==> src/rtl/fetch_pkg.sv <==
// rtl/fetch_pkg.sv - shared widths, depth default and the fetched-pair record
// Purpose: defaults for the fetch queue slice and the payload it stores.
// Contents: PC_WIDTH_DEF, INSTR_WIDTH_DEF, DEPTH_DEF, fetch_pair_t {pc, instr1, instr2}.
package fetch_pkg;

  localparam int PC_WIDTH_DEF    = 11;
  localparam int INSTR_WIDTH_DEF = 32;
  localparam int DEPTH_DEF       = 4;

  typedef struct packed {
    logic [PC_WIDTH_DEF-1:0]    pc;
    logic [INSTR_WIDTH_DEF-1:0] instr1;
    logic [INSTR_WIDTH_DEF-1:0] instr2;
  } fetch_pair_t;

endpackage

==> src/rtl/instruction_fetch_queue_if.sv <==
// rtl/instruction_fetch_queue_if.sv - instruction memory bus and output pair stream
// Purpose: bundles the imem request/response and the consumer handshake.
// Modports: master = fetch queue (drives imem_req/addr and out_*),
//           slave  = memory + consumer (drives imem_rdata1/2 and out_ready).
interface instruction_fetch_queue_if
  import fetch_pkg::*;
#(
  parameter int PC_WIDTH    = PC_WIDTH_DEF,
  parameter int INSTR_WIDTH = INSTR_WIDTH_DEF
);

  logic                   imem_req;
  logic [PC_WIDTH-1:0]    imem_addr;
  logic [INSTR_WIDTH-1:0] imem_rdata1;
  logic [INSTR_WIDTH-1:0] imem_rdata2;
  logic                   out_valid;
  logic                   out_ready;
  logic [INSTR_WIDTH-1:0] out_instr1;
  logic [INSTR_WIDTH-1:0] out_instr2;
  logic [PC_WIDTH-1:0]    out_pc;
  logic [PC_WIDTH-1:0]    out_pc_next;

  modport master (
    output imem_req, imem_addr,
    input  imem_rdata1, imem_rdata2,
    output out_valid, out_instr1, out_instr2, out_pc, out_pc_next,
    input  out_ready
  );

  modport slave (
    input  imem_req, imem_addr,
    output imem_rdata1, imem_rdata2,
    input  out_valid, out_instr1, out_instr2, out_pc, out_pc_next,
    output out_ready
  );

endinterface

==> src/rtl/fetch_fifo.sv <==
// rtl/fetch_fifo.sv - circular queue of fetched instruction pairs
// Purpose: DEPTH-entry FIFO with synchronous flush and an occupancy count.
// Ports: clk, rst_n (async, active-low), flush, push/push_data, pop,
//        head (entry at the read pointer), count (0..DEPTH).
module fetch_fifo
  import fetch_pkg::*;
#(
  parameter int  DEPTH     = DEPTH_DEF,
  parameter type payload_t = fetch_pair_t,
  localparam int AW        = $clog2(DEPTH)
) (
  input  logic     clk,
  input  logic     rst_n,
  input  logic     flush,
  input  logic     push,
  input  payload_t push_data,
  input  logic     pop,
  output payload_t head,
  output logic [AW:0] count
);

  logic [AW-1:0] wr_ptr;
  logic [AW-1:0] rd_ptr;
  payload_t      mem [DEPTH];
  logic          do_pop;
  logic          do_push;

  assign do_pop  = pop && (count != '0);
  // A push into a full queue is only legal when the head leaves at the same edge.
  assign do_push = push && ((count != (AW+1)'(DEPTH)) || do_pop);
  assign head    = mem[rd_ptr];

  always_ff @(posedge clk or negedge rst_n) begin
    if (!rst_n) begin
      wr_ptr <= '0;
      rd_ptr <= '0;
      count  <= '0;
    end else if (flush) begin
      wr_ptr <= '0;
      rd_ptr <= '0;
      count  <= '0;
    end else begin
      if (do_push) wr_ptr <= wr_ptr + AW'(1);
      if (do_pop)  rd_ptr <= rd_ptr + AW'(1);
      count <= count + (AW+1)'(do_push) - (AW+1)'(do_pop);
    end
  end

  // Storage carries no reset: nothing reads it while count is zero.
  always_ff @(posedge clk) begin
    if (do_push && !flush) mem[wr_ptr] <= push_data;
  end

endmodule

==> src/rtl/instruction_fetch_queue.sv <==
// rtl/instruction_fetch_queue.sv - paired instruction fetch with redirect and output queue
// Purpose: issues pair fetches (PC, PC+1), queues responses, presents them in order.
// Ports: clk, reset (async, active-low), fetch_enable, redirect_valid/redirect_pc,
//        bus (master): imem_req/imem_addr/imem_rdata1/2 and out_valid/out_ready/out_*.
module instruction_fetch_queue
  import fetch_pkg::*;
#(
  parameter int PC_WIDTH    = PC_WIDTH_DEF,
  parameter int INSTR_WIDTH = INSTR_WIDTH_DEF,
  parameter int DEPTH       = DEPTH_DEF,
  parameter logic [PC_WIDTH-1:0] RESET_PC = '0
) (
  input  logic                clk,
  input  logic                reset,
  input  logic                fetch_enable,
  input  logic                redirect_valid,
  input  logic [PC_WIDTH-1:0] redirect_pc,
  instruction_fetch_queue_if.master bus
);

  localparam int AW = $clog2(DEPTH);

  // Same layout as fetch_pair_t, sized to this instance's widths.
  typedef struct packed {
    logic [PC_WIDTH-1:0]    pc;
    logic [INSTR_WIDTH-1:0] instr1;
    logic [INSTR_WIDTH-1:0] instr2;
  } pair_t;

  logic [PC_WIDTH-1:0] fetch_pc;
  logic [PC_WIDTH-1:0] flight_pc;
  logic                in_flight;
  logic [AW:0]         count;
  logic                head_valid;
  logic                pop;
  logic                push;
  logic                issue;
  pair_t               head;
  pair_t               push_data;
  pair_t               shown;
  pair_t               shown_q;
  logic [PC_WIDTH-1:0] pc_next;
  logic [PC_WIDTH-1:0] pc_next_q;

  assign head_valid = (count != '0);
  // A redirect discards both the pop and the arriving response.
  assign pop  = head_valid && bus.out_ready && !redirect_valid;
  assign push = in_flight && !redirect_valid;

  // Credit check counts the slot freed by this cycle's pop, so a full queue
  // being drained keeps fetching back to back.
  assign issue = reset && fetch_enable && !redirect_valid &&
                 ((int'(count) + int'(in_flight) - int'(pop)) < DEPTH);

  assign push_data = '{pc: flight_pc, instr1: bus.imem_rdata1, instr2: bus.imem_rdata2};

  fetch_fifo #(
    .DEPTH     (DEPTH),
    .payload_t (pair_t)
  ) u_fifo (
    .clk       (clk),
    .rst_n     (reset),
    .flush     (redirect_valid),
    .push      (push),
    .push_data (push_data),
    .pop       (pop),
    .head      (head),
    .count     (count)
  );

  always_ff @(posedge clk or negedge reset) begin
    if (!reset) begin
      fetch_pc  <= RESET_PC;
      flight_pc <= '0;
      in_flight <= 1'b0;
    end else if (redirect_valid) begin
      // Clearing in_flight is the kill: the pending response is never pushed.
      fetch_pc  <= redirect_pc;
      in_flight <= 1'b0;
    end else begin
      in_flight <= issue;
      if (issue) begin
        flight_pc <= fetch_pc;
        fetch_pc  <= fetch_pc + PC_WIDTH'(2);
      end
    end
  end

  // While empty the outputs keep showing the last presented pair.
  assign shown   = head_valid ? head : shown_q;
  assign pc_next = head_valid ? head.pc + PC_WIDTH'(2) : pc_next_q;

  always_ff @(posedge clk or negedge reset) begin
    if (!reset) begin
      shown_q   <= '0;
      pc_next_q <= '0;
    end else begin
      shown_q   <= shown;
      pc_next_q <= pc_next;
    end
  end

  assign bus.imem_req    = issue;
  assign bus.imem_addr   = fetch_pc;
  assign bus.out_valid   = head_valid;
  assign bus.out_instr1  = shown.instr1;
  assign bus.out_instr2  = shown.instr2;
  assign bus.out_pc      = shown.pc;
  assign bus.out_pc_next = pc_next;

endmodule

==> src/flat_wrapper.sv <==
// flat-port wrapper written by rule: the top's interface ports become plain ports
module instruction_fetch_queue_flat import fetch_pkg::*;
#(
  parameter int PC_WIDTH    = PC_WIDTH_DEF,
  parameter int INSTR_WIDTH = INSTR_WIDTH_DEF,
  parameter int DEPTH       = DEPTH_DEF,
  parameter logic [PC_WIDTH-1:0] RESET_PC = '0
)
  (clk, reset, fetch_enable, redirect_valid, redirect_pc, bus_imem_req, bus_imem_addr, bus_imem_rdata1, bus_imem_rdata2, bus_out_valid, bus_out_instr1, bus_out_instr2, bus_out_pc, bus_out_pc_next, bus_out_ready);
  instruction_fetch_queue_if #(.PC_WIDTH(PC_WIDTH), .INSTR_WIDTH(INSTR_WIDTH)) bus_i ();
  input  logic clk;
  input  logic reset;
  input  logic fetch_enable;
  input  logic redirect_valid;
  input  logic [PC_WIDTH-1:0] redirect_pc;
  output wire logic [$bits(bus_i.imem_req)-1:0] bus_imem_req;
  output wire logic [$bits(bus_i.imem_addr)-1:0] bus_imem_addr;
  input wire logic [$bits(bus_i.imem_rdata1)-1:0] bus_imem_rdata1;
  input wire logic [$bits(bus_i.imem_rdata2)-1:0] bus_imem_rdata2;
  output wire logic [$bits(bus_i.out_valid)-1:0] bus_out_valid;
  output wire logic [$bits(bus_i.out_instr1)-1:0] bus_out_instr1;
  output wire logic [$bits(bus_i.out_instr2)-1:0] bus_out_instr2;
  output wire logic [$bits(bus_i.out_pc)-1:0] bus_out_pc;
  output wire logic [$bits(bus_i.out_pc_next)-1:0] bus_out_pc_next;
  input wire logic [$bits(bus_i.out_ready)-1:0] bus_out_ready;
  assign bus_imem_req = bus_i.imem_req;
  assign bus_imem_addr = bus_i.imem_addr;
  assign bus_i.imem_rdata1 = bus_imem_rdata1;
  assign bus_i.imem_rdata2 = bus_imem_rdata2;
  assign bus_out_valid = bus_i.out_valid;
  assign bus_out_instr1 = bus_i.out_instr1;
  assign bus_out_instr2 = bus_i.out_instr2;
  assign bus_out_pc = bus_i.out_pc;
  assign bus_out_pc_next = bus_i.out_pc_next;
  assign bus_i.out_ready = bus_out_ready;
  instruction_fetch_queue #(.PC_WIDTH(PC_WIDTH), .INSTR_WIDTH(INSTR_WIDTH), .DEPTH(DEPTH), .RESET_PC(RESET_PC)) u_core (.clk(clk), .reset(reset), .fetch_enable(fetch_enable), .redirect_valid(redirect_valid), .redirect_pc(redirect_pc), .bus(bus_i));
endmodule
==> config.mk <==
export PLATFORM = ihp-sg13g2
export DESIGN_NAME = instruction_fetch_queue_flat
export DESIGN_NICKNAME = d
export VERILOG_FILES = /design/src/rtl/fetch_pkg.sv /design/src/rtl/instruction_fetch_queue_if.sv /design/src/rtl/fetch_fifo.sv /design/src/rtl/instruction_fetch_queue.sv /design/src/flat_wrapper.sv
export SDC_FILE = /design/constraint.sdc
export NUM_CORES = 1
export LEC_CHECK = 0
export BUFFER_PORTS_ARGS = -buffer_cell sg13g2_buf_1
export CAP_MARGIN = 20
export CORE_MARGIN = 20
export CORE_UTILIZATION = 58
export CTS_CLUSTER_SIZE = 6
export DETAILED_ROUTE_END_ITERATION = 12
export GPL_TIMING_DRIVEN = 0
export PLACE_DENSITY_LB_ADDON = 0.12
export SETUP_SLACK_MARGIN = 0.5
export SLEW_MARGIN = 15
export SYNTH_ARGS = -nofsm -noshare
export SYNTH_HDL_FRONTEND = slang
export SYNTH_SLANG_ARGS = --single-unit
==> constraint.sdc <==
create_clock -name clk -period 1.73 [get_ports clk]
set_clock_uncertainty 0.05 [all_clocks]
set_input_delay 0.2595 -clock clk [delete_from_list [all_inputs] [get_ports clk]]
set_output_delay 0.2595 -clock clk [all_outputs]
set_load 0.01 [all_outputs]
# Yosys cells after proc, flatten, opt, wreduce, memory -nomap -nowiden
# Memory sizes are Yosys's and may differ from the RTL's.
# Index checks and enable logic that the tools add are counted.
dict set report totals {
  ram_bits 300
  romBits 0
  input_bits 80
  latchBits 0
  output_inout_bits 99
  register_bits 116
  wordCells 50
  mem_count 1
}
# name depth width read_ports rd_ports_with_merged_regs wr line_no
set memory_table {}
lappend memory_table {u_core.u_fifo.mem 4 75 1 0 1 fetch_fifo.sv:24} ;# payload_t mem [DEPTH];
dict set report classes {
  n_addsub 8
  bitwise 1
  n_eq_ne 1
  reduce_logical 16
  order_cmp 1
  multipliers 0
  n_mux 12
  shifts 0
  div_mod_pow 0
}
# cell count
set ops {}
lappend ops {{two-way mux 75 bit} 1}
lappend ops {{two-way mux 11 bit} 3}
lappend ops {{< comparator 32 x 4 -> 1 bit, second input constant} 1}
lappend ops {{subtractor 32 x 2 -> 32 bit} 1}
lappend ops {{adder 11 x 2 -> 11 bit, second input constant} 2}
lappend ops {{logical AND 1 bit} 9}
lappend ops {{two-way mux 2 bit} 4}
lappend ops {{nonzero test 2 bit} 3}
lappend ops {{adder 2 x 1 -> 2 bit, second input constant} 2}
lappend ops {{adder 3 x 1 -> 4 bit} 1}
lappend ops {{adder 3 x 1 -> 3 bit} 1}
lappend ops {{two-way mux 1 bit} 3}
lappend ops {{two-way mux 3 bit} 1}
lappend ops {{!= test 3 bit, second input constant} 1}
lappend ops {{nonzero test 3 bit} 1}
lappend ops {{subtractor 3 x 1 -> 3 bit} 1}
lappend ops {{AND reduction 2 bit} 1}
lappend ops {{zero test 1 bit} 1}
lappend ops {{logical OR 1 bit} 1}
lappend ops {{NOT 1 bit} 1}

# Logic depth before layout (Yosys ltp)
# Gate-level depths: netlist of the first run.
dict set report depth {
  depth_word 9
  ltp_mapped 10
  ltp_nobuf 5
}

# Modules after synthesis
# From an unflattened synthesis of the first run, not the netlist that was laid out.
dict set report unflattened {
  hier_cells 1096
  area_unflattened_um2 32976.7
}
# module seq_area_each_um2 instances cells_per_inst area_each_um2
set by_module_without_submodules {}
lappend by_module_without_submodules {fetch_fifo 15039.6 1 787 24929.9}
lappend by_module_without_submodules {instruction_fetch_queue 5339.8 1 309 8046.9}

# Least setup slack after synthesis of the first run
# Ideal clock, no wire load.
dict set report synth_path {
  path_type {register -> output}
  start {reg u_core.u_fifo.rd_ptr[0]}
  end {out bus_out_instr1[10]}
  path_slack_ns 0.261
  required_time_ns 1.420
  path_stages_with_launch 7
  path_buffers 4
  arrival_time_ns 1.160
  path_cell_list {dfrbpq_1 > buf_16 > buf_16 > buf_4 > buf_2 > mux4_1 > mux2_1}
}
dict set report synth_via {
  elab_chain_len 2
}
# item line_no
set synth_rtl {}
lappend synth_rtl {{from (decl)} fetch_fifo.sv:23} ;# logic [AW-1:0] rd_ptr;
lappend synth_rtl {{from (signal assigned)} fetch_fifo.sv:44} ;# if (do_pop) rd_ptr <= rd_ptr + AW'(1);
lappend synth_rtl {{memory (4 x 75 bit)} --}
lappend synth_rtl {{two-way mux 75 bit} instruction_fetch_queue.sv:90} ;# assign shown = head_valid ? head : shown_q;
lappend synth_rtl {{to (decl)} flat_wrapper.sv:21} ;# output wire logic [$bits(bus_i.out_instr1)-1:0] bus_out_instr1;
# Every way passes these cells.

# Worst setup path in the final report of the first run
dict set report layout_path {
  start {reg u_core.u_fifo.rd_ptr[0]}
  end {reg u_core.pc_next_q[10]}
}
dict set report layout_via {
  elab_chain_len 3
}
# item line_no
set layout_rtl {}
lappend layout_rtl {{memory (4 x 75 bit)} --}
lappend layout_rtl {{adder 11 x 2 -> 11 bit} instruction_fetch_queue.sv:91} ;# assign pc_next = head_valid ? head.pc + PC_WIDTH'(2) : pc_next_q;
lappend layout_rtl {{two-way mux 11 bit} instruction_fetch_queue.sv:91}
lappend layout_rtl {{to (signal assigned)} instruction_fetch_queue.sv:99} ;# pc_next_q <= pc_next;
lappend layout_rtl {{to (decl)} instruction_fetch_queue.sv:43} ;# logic [PC_WIDTH-1:0] pc_next_q;
# Every way passes these cells.
# A chain may end at the register's enable or synchronous reset.

==> flow_summary.yaml, run 1 <==
grt:
  grt_max_degree: 17
  track_usage_pct: 10.7
  grt_pass1_vias: 12300
  grt_pass1_wl_um: 96000
  antenna_found_initial: 0
  grt_overflow: 0
setup_path:
  r2r_cells: 20
  critPathKind: "flop to flop"
  required_ns: 1.97
  crit_fanout: 7
  worstPathArrival_ns: 2.40
  worst_setup_path_start_kind: "flop"
  endpoint_kind: "flop"
logic_synthesis:
  synth_most_common_cell: "dfrbpq_1"
  synth_area_leaders: "dfrbpq_1 61%, mux2_1 21%, mux4_1 8.6%, buf_16 1.8%, buf_8 1.6%"
  synth_top_area_cell: "dfrbpq_1"
  syn_area_per_cell_um2: 29.9
  synth_commonest_cells: "416 x dfrbpq_1, 391 x mux2_1, 75 x mux4_1"
  netlist_instances: 1115
  synth-seq-cells: 416
  synth_top_area_share_pct: 61.0
  synthFlopType: "dfrbpq_1"
  ys_warn_count: 1
  synth_seq_area_share_pct: 61.0
  synthesis.area_um2: 33400
  synth_cell_types: 33
clock_tree:
  cts_buffers: 87
  clk_pin_slew_worst_paths_ns: 0.02
  clock-sinks: 416
  cts_tree: "built"
  h-tree-depth: 4
  clk_latency_ns: 0.41
  clockBufferDepth: 3
  root_buffer: "buf_8"
drt:
  wl_um: 75000
  drc: 0
  drtIter0Drc: 678
  route.layer.metal2.wl_um: 43500
  dr_wl_metal4_um: 2480
  metal3WireLength_um: 29100
  post_drt_wl_per_cell_um: 38.0
  drtAntennaViolNets: 0
  routed.top_layer: "Metal4"
  num_vias: 12300
  viasPerCell: 6.20
  first_pass_iters: 7
sta:
  worst-slew-pin-transition_ns: 0.325
  finalSetupViolations: 89
  grt_setup_unrepaired: "true"
  period_share_pct: 125
  fmax_mhz: 463
  slew_headroom_pct: 87.0
  min_period_ns: 2.16
  drv_fanout: 1
  setup_slack_ns: -0.430
  hold_viol: 0
  maxSlewViolCount: 0
final_layout:
  fillers: 1406
  stdcell_count: 1976
  nNetsFinal: 2043
  multi_input_area_um2: 11400
  drive_gt1_share_pct: 21.5
  area_growth_syn_to_layout_pct: 45.7
  num_antenna_cells: 0
  register_area_um2: 20400
power_and_ir_drop:
  p_clk_share_pct: 36.3
  p_leak_nw: 1090
  switchingPower_mw: 5.86
  seqPwrFrac_pct: 50.1
  peakVddDrop_uv: 9520
  p_sw_share_pct: 18.4
  p_int_mw: 26.0
  combPwrFrac_pct: 13.6
  p_per_area_nw_per_um2: 655
worst_hold_path:
  hold_class: "input pin to flop"
  hold_depth: 2
die:
  core_um2: 56100
  nWellTaps: 0
  initial_utilization_pct: 59.5
  ioPinCount: 179
  die_x_um: 280
  row_count: 62
  die_h_um: 280
  die_area_um2: 78400
placed_design:
  dp.cells: 1676
  dp_hpwl_um: 44000
  pre_cts_ws_ns: -1.09
  gp_congestion: 0.506
  portBuffers: 176
run_status:
  status: "complete, but fails checks"
  violations: "max-fanout violations, negative setup slack"
run:
  drv_cap: 0
## flip-flops by register name, indices dropped and copies added (netlist names)
register / flops
u_core.shown_q: 75
u_core.pc_next_q: 11
u_core.u_fifo.count: 3
u_core.u_fifo.mem: 300
u_core.u_fifo.rd_ptr: 2
u_core.bus.imem_addr: 11
u_core.u_fifo.wr_ptr: 2
u_core.in_flight: 1
u_core.flight_pc: 11
## power groups by stage
stage,logic (mW),registers [mW],clock network [mW]
CTS,3.78,15.9,11.4
floorplan,2.08,15.8,0
global placement,3.00,16.0,0
finish,4.33,16.0,11.6
detailed placement,3.10,16.0,0
global route,4.63,16.1,11.9
## stage by stage
step | instance area (um2) | utilization, % | power, mW | hold slack, ns | setup TNS [ns]
final | 48700 | 86.7 | 31.9 | 0.0416 | -16.53
after CTS | 45900 | 81.9 | 31.1 | 0.00225 | -16.34
after floorplan | 35900 | - | 17.9 | 0.248 | 0
after detailed placement | 37800 | 67.4 | 19.1 | 0.235 | -172.98
after global routing | 48700 | 86.7 | 32.7 | -0.00400 | -32.90
after global placement | 37200 | 66.3 | 19.0 | 0.229 | -286.21
## layer usage
| metal | vias to the layer above | track usage, % |
|---|---|---|
| Metal1 | 5920 | - |
| Metal2 | 5974 | 28.4 |
| Metal5 | - | 0 |
| Metal3 | 356 | 15.9 |
| Metal4 | 0 | 0.0220 |
## cells by family (layout without fill, tap and decap cells)
group | Yosys count | in the layout | synth area share, %
AND/OR/NAND/NOR | 76 | 76 | 2.15
flip-flops | 416 | 416 | 61.0
other | 1 | 300 | 0.0217
multiplexers | 466 | 466 | 29.8
buffers and inverters | 98 | 660 | 5.03
XOR/XNOR | 14 | 14 | 0.609
AO/OA/AOI/OAI | 44 | 44 | 1.33
## layout by cell type (no fill, tap or decap), drive strengths merged
master / n
and3: 5
dlygate4sd3: 9
nand2b: 2
nand3b: 2
nor3: 9
nand4: 2
a22oi: 10
inv: 18
xor2: 4
a21oi: 6
o21ai: 21
nor2b: 7
tiehi: 300
dfrbpq: 416
nor4: 1
xnor2: 10
nand3: 4
or3: 1
buf: 633
a21o: 6
mux2: 391
a221oi: 1
nand2: 20
mux4: 75
nor2: 13
and2: 10
## layout make-up
| type | count | share of cell area (%) |
|---|---|---|
| repair buffers | 460 | 15.3 |
| clock buffers | 101 | 9.06 |
| tie cells | 300 | 4.48 |
| flip-flops and latches | 416 | 41.9 |
| clock inverters | 1 | 0.0224 |
| inverters | 17 | 0.220 |
| plain buffers | 81 | 5.58 |
| multi-input cells | 600 | 23.4 |
## timing repair
action | 4_1_cts | 5_1_grt
pin swaps | 13 | 20
gates resized for setup | 360 | 180
hold endpoints to repair | 7 | 4
hold buffers | 7 | 2
setup buffers | 85 | 104
setup endpoints to repair | 490 | 485
## final timing paths
| kind | from | endpoint | slack (ns) |
|---|---|---|---|
| worst max register to register | u_core.u_fifo.rd_ptr[0] | u_core.pc_next_q[10] | -0.43 |
| worst max-delay path | u_core.u_fifo.rd_ptr[0] | u_core.pc_next_q[10] | -0.43 |
| max in group asynchronous | reset | u_core.shown_q[31] | 0.87 |
| worst min register to register | u_core.pc_next_q[2] | u_core.pc_next_q[2] | 0.26 |
| min in group asynchronous | reset | u_core.u_fifo.count[1] | 0.13 |
| worst min-delay path | bus_imem_rdata2[12] | u_core.u_fifo.mem[1][12] | 0.04 |
## worst max-delay path: stages (launching register included)
cell and delay, ns:
dfrbpq_2 0.19, buf_16 0.08, buf_16 0.07, buf_16 0.08, buf_16 0.07, mux4_1 0.25, nand2_2 0.09, nor3_2 0.12
xnor2_1 0.11, o21ai_1 0.15, buf_1 0.11, buf_2 0.09, buf_2 0.07, buf_1 0.06, buf_1 0.06, buf_1 0.06
buf_1 0.06, buf_1 0.06, buf_1 0.06, buf_1 0.06, buf_2 0.07
No activity file was read; power rests on OpenSTA's default activity.
==> inputs of run 2 (changes only) <==
- SKIP_LAST_GASP: unset -> 1
==> run 2 against run 1 <==
Effect of this change:
- the flow still finishes with violations (max-fanout violations, negative setup slack)
- fmax increased by 2.8%
- register-to-register slack improved by 0.06 ns
- utilization decreased by 0.30 points
- first-iteration DRC count decreased by 10%
- global-route usage decreased by 0.11 points
- largest power group unchanged
- hold slack got worse by 0.017 ns
- largest cell class unchanged
- worst setup slack improved by 0.059 ns
==> flow_summary.yaml, run 2 (same netlist as run 1, synthesis figures left out) <==
run_status:
  status: "complete, but fails checks"
  violations: "max-fanout violations, negative setup slack"
die:
  ioPinCount: 179
  die_area_um2: 78400
  die_x_um: 280
  nWellTaps: 0
  die_h_um: 280
  row_count: 62
  core_um2: 56100
  initial_utilization_pct: 59.5
grt:
  grt_pass1_wl_um: 95500
  track_usage_pct: 10.6
  grt_pass1_vias: 12300
  grt_overflow: 0
  grt_max_degree: 17
  antenna_found_initial: 0
clock_tree:
  clockBufferDepth: 3
  clock-sinks: 416
  cts_buffers: 87
  clk_pin_slew_worst_paths_ns: 0.02
  root_buffer: "buf_8"
  h-tree-depth: 4
  cts_tree: "built"
  clk_latency_ns: 0.42
setup_path:
  path_cells: "buf_16, buf_16, buf_16, mux4_1, nand3_1, nor3_2, xnor2_1, o21ai_1, buf_1, buf_2, buf_1, buf_1, buf_1, buf_1, buf_1, buf_1, buf_1, buf_1, buf_2"
  endpoint_kind: "flop"
  worst_setup_path_start_kind: "flop"
  worstPathArrival_ns: 2.35
  crit_slowest_cell: "mux4_1"
  required_ns: 1.98
  crit_fanout: 7
  critPathKind: "flop to flop"
  crit_path_frequent_cell: "buf_1"
  slowest_delay_ns: 0.23
final_layout:
  num_antenna_cells: 0
  final_area_um2: 48500
  final_common_cell: "dfrbpq_1"
  fin_util_pct: 86.4
  drive_gt1_share_pct: 21.1
  top_regs: "u_core.u_fifo.mem (300), u_core.shown_q (75)"
  largest_reg_flops: 300
  top_register: "u_core.u_fifo.mem"
  nNetsFinal: 2038
  area_growth_syn_to_layout_pct: 45.2
  final_cell_mix: "413 x dfrbpq_1, 388 x mux2_1, 300 x tiehi"
  fillers: 1405
drt:
  num_vias: 12200
  drtAntennaViolNets: 0
  post_drt_wl_per_cell_um: 38.4
  dr_wl_metal4_um: 2530
  wl_um: 75700
  route.layer.metal2.wl_um: 43600
  first_pass_iters: 5
  metal3WireLength_um: 29500
  drtIter0Drc: 609
  viasPerCell: 6.18
  drc: 0
sta:
  grt_setup_unrepaired: "true"
  hold_viol: 0
  fmax_mhz: 476
  slew_headroom_pct: 86.2
  setup_slack_ns: -0.370
  maxSlewViolCount: 0
  min_period_ns: 2.10
  finalSetupViolations: 212
  drv_fanout: 1
  worst-slew-pin-transition_ns: 0.346
  period_share_pct: 121
placed_design:
  dp_hpwl_um: 44000
  placed_cell_area_um2: 37800
  portBuffers: 176
  pre_cts_ws_ns: -1.09
  gp_congestion: 0.506
run:
  drv_cap: 0
worst_hold_path:
  hold_class: "input pin to flop"
power_and_ir_drop:
  p_leak_nw: 1100
  p_per_area_nw_per_um2: 655
  peakVddDrop_uv: 8310
run 2: cell count changes in the layout (fill, tap and decap cells not counted), sizes merged:
cell / before / now
buf: 633 / 629
dlygate4sd3: 9 / 8
run 2: power by group:
group | total (mW) | internal [mW] | switching [mW]
clock network | 11.6 | 8.11 | 3.46
logic | 4.18 | 2.40 | 1.78
registers | 16.0 | 15.4 | 0.608
total | 31.8 | 25.9 | 5.85
run 2: worst paths after layout:
| kind | from | endpoint | slack, ns | cells after the start |
|---|---|---|---|---|
| max | u_core.u_fifo.rd_ptr[0] | u_core.pc_next_q[10] | -0.37 | 19 |
| min | bus_imem_rdata2[2] | u_core.u_fifo.mem[3][2] | 0.02 | 2 |
| max reg2reg | u_core.u_fifo.rd_ptr[0] | u_core.pc_next_q[10] | -0.37 | 19 |
| min reg2reg | u_core.pc_next_q[3] | u_core.pc_next_q[3] | 0.25 | 2 |
| max in group asynchronous | reset | u_core.shown_q[31] | 0.87 | 4 |
| min in group asynchronous | reset | u_core.u_fifo.count[1] | 0.12 | 2 |
run 2: layout make-up:
cell class	instances	area [um2]	area share [%]
clock inverters	1	10.9	0.0225
flip-flops and latches	416	20400	42.0
inverters	17	109	0.225
tie cells	300	2180	4.49
multi-input cells	600	11400	23.5
repair buffers	455	7410	15.3
clock buffers	101	4410	9.09
plain buffers	81	2610	5.38
run 2: stage by stage:
stage | instances | hold slack (ns) | power (mW) | TNS (ns)
finish | 1971 | 0.0249 | 31.8 | -30.12
global route | 1971 | -0.0616 | 32.5 | -54.76
CTS | 1870 | 0.00225 | 31.1 | -43.19
detailed placement | 1676 | 0.235 | 19.1 | -172.98
global placement | 1590 | 0.229 | 19.0 | -286.21
floorplan | 1414 | 0.248 | 17.9 | 0
run 2: per-layer routing:
layer / share of wire [%] / global-route usage, %
Metal5: 0.0026 / 0
Metal4: 3.3 / 0.154
Metal3: 39 / 16.0
Metal2: 58 / 27.6
run 2: what timing repair did:
item                                    CTS  global route
hold buffers                              7             1
hold endpoints to repair                  7             1
endpoints found under the setup margin  490           482
resized for setup                       285           246
setup buffers                            85           100
pin swaps                                12            21
run 2: critical path, delay by kind of cell, from the launching register on:
kind	cells	cell delay (ns)
and+or+nand+nor	2	0.31
xor gates and xnor gates	1	0.08
DFF	1	0.20
buffers and inverters	14	0.98
AOI/OAI and AO/OA	1	0.13
muxes	1	0.23
==> inputs of run 3 (changes only) <==
- CORE_UTILIZATION: 58 -> 28
==> run 3 against run 2 <==
Effect of this change:
- the flow still finishes with violations (max-fanout violations, negative setup slack)
- cell count is 1.7% lower
- fmax barely moved
- register-to-register slack about the same
- die area rose by 89%
- first-iteration DRC count shrank 44%
- clock power barely moved
- non-clock buffer count shrank 32
- global-route usage shrank 4.3 points
- utilization down 46 points
- power shrank 0.92%
- worst setup slack is essentially flat
- sequential power is essentially flat
==> flow_summary.yaml, run 3 (same netlist as run 1, synthesis figures left out) <==
sta:
  setup_slack_ns: -0.370
  finalSetupViolations: 151
  hold_viol: 0
  maxSlewViolCount: 0
  grt_setup_unrepaired: "true"
  drv_fanout: 1
  period_share_pct: 121
  setup_tns_ns: -13.48
  min_period_ns: 2.10
  whs_ns: 0.0823
  slew_headroom_pct: 86.2
  worst-slew-pin-transition_ns: 0.345
  fmax_mhz: 476
run_status:
  status: "complete, but fails checks"
  violations: "max-fanout violations, negative setup slack"
final_layout:
  top_regs: "u_core.u_fifo.mem (300), u_core.shown_q (75)"
  area_growth_syn_to_layout_pct: 41.0
  nNetsFinal: 2006
  drive_gt1_share_pct: 20.7
  final_cell_mix: "412 x dfrbpq_1, 383 x mux2_1, 300 x tiehi"
  fin_util_pct: 40.1
  top_register: "u_core.u_fifo.mem"
  num_antenna_cells: 0
  final_common_cell: "dfrbpq_1"
  largest_reg_flops: 300
  stdcell_count: 1938
grt:
  grt_pass1_wl_um: 103000
  grt.metal3_usage_pct: 11.0
  grt_max_degree: 17
  use_metal4_pct: 0
  busiest_layer: "Metal2"
  use_metal2_pct: 14.7
  grt_overflow: 0
  antenna_found_initial: 1
  track_usage_pct: 6.32
  grt_pass1_vias: 12100
power_and_ir_drop:
  peakVddDrop_uv: 8570
  p_leak_nw: 4860
  fin_total_pwr_mw: 31.5
  switchingPower_mw: 5.56
  p_per_area_nw_per_um2: 668
  p_sw_share_pct: 17.7
  p_int_mw: 25.9
  p_clk_share_pct: 37.0
  combPwrFrac_pct: 12.6
  seqPwrFrac_pct: 50.4
clock_tree:
  h-tree-depth: 4
  cts_buffers: 87
  root_buffer: "buf_16"
  clk_latency_ns: 0.33
  clock-sinks: 416
  cts_tree: "built"
  clockBufferDepth: 3
  clk_pin_slew_worst_paths_ns: 0.02
drt:
  first_pass_iters: 4
  drtAntennaViolNets: 0
  post_drt_wl_per_cell_um: 37.4
  viasPerCell: 5.58
  num_vias: 10800
  drc: 0
  drtIter0Drc: 342
  wl_um: 72500
setup_path:
  crit_slowest_cell: "mux4_1"
  crit_path_frequent_cell: "buf_1"
  endpoint_kind: "flop"
  critPathKind: "flop to flop"
  path_cells: "buf_16, buf_8, buf_8, mux4_1, nand4_1, buf_4, nor3_2, xnor2_1, o21ai_1, buf_1, buf_2, buf_1, buf_1, buf_2, buf_2, buf_1, buf_1, buf_1, buf_1, buf_1"
  crit_fanout: 5
  r2r_cells: 20
  slowest_delay_ns: 0.21
  required_ns: 1.90
  worst_setup_path_start_kind: "flop"
  worstPathArrival_ns: 2.27
worst_hold_path:
  hold_depth: 2
  hold_class: "input pin to flop"
run:
  drv_cap: 0
die:
  die_h_um: 385
  core_um2: 117000
  row_count: 90
  ioPinCount: 179
  nWellTaps: 0
  die_x_um: 385
  initial_utilization_pct: 28.4
  die_area_um2: 148000
placed_design:
  portBuffers: 176
  gp_congestion: 0.506
  dp.cells: 1676
  dp_hpwl_um: 51800
[run 3: worst max-delay path: cells and delay by family (launching register included)]
| kind | cells | cell delay, ns |
|---|---|---|
| AOI/OAI and AO/OA | 1 | 0.12 |
| xor gates and xnor gates | 1 | 0.09 |
| buffers and inverters | 15 | 1.10 |
| DFF | 1 | 0.19 |
| muxes | 1 | 0.21 |
| and+or+nand+nor | 2 | 0.23 |
[run 3: routing by layer]
metal,vias to the layer above,wire [um]
Metal2,4927,38200
Metal3,21,34100
Metal4,2,89
Metal1,5867,-
Metal5,-,21
[run 3: worst paths after layout]
path	endpoint	from	slack (ns)
setup / recovery	u_core.pc_next_q[10]	u_core.u_fifo.rd_ptr[0]	-0.37
hold / removal	u_core.bus.imem_addr[0]	redirect_pc[0]	0.08
setup reg to reg	u_core.pc_next_q[10]	u_core.u_fifo.rd_ptr[0]	-0.37
hold reg to reg	u_core.pc_next_q[5]	u_core.pc_next_q[5]	0.24
max in group asynchronous	u_core.shown_q[47]	reset	0.40
min in group asynchronous	u_core.shown_q[64]	reset	0.22
[run 3: timing repair]
action,4_1_cts,5_1_grt
pin swaps,10,27
hold buffers,1,0
gates cloned,0,0
setup buffers,95,65
resized for setup,313,131
endpoints found under the setup margin,520,506
endpoints found under the hold margin,1,0
[run 3: cell type report]
class | count | area (um2)
Timing Repair Buffer | 423 | 5930
Fill cell | 6848 | 70300
Sequential cell | 416 | 20400
Clock inverter | 1 | 10.9
Tie cell | 300 | 2180
Buffer | 81 | 2660
Inverter | 17 | 107
Multi-Input combinational cell | 600 | 11400
Clock buffer | 100 | 4420
[run 3: stage by stage]
| step | worst slack, ns | instance area, um2 |
|---|---|---|
| after CTS | -0.349 | 45400 |
| after floorplan | 0.357 | 35900 |
| after global routing | -0.498 | 47100 |
| final | -0.370 | 47100 |
| after detailed placement | -1.26 | 37800 |
| after global placement | -3.18 | 37200 |
[run 3: power by group through the flow]
| stage | Sequential, mW | Combinational, mW | Clock [mW] |
|---|---|---|---|
| global placement | 16.0 | 3.17 | 0 |
| CTS | 15.9 | 3.83 | 11.8 |
| detailed placement | 15.9 | 3.23 | 0 |
| finish | 15.9 | 3.97 | 11.6 |
| floorplan | 15.8 | 2.08 | 0 |
| global route | 16.0 | 4.38 | 12.2 |
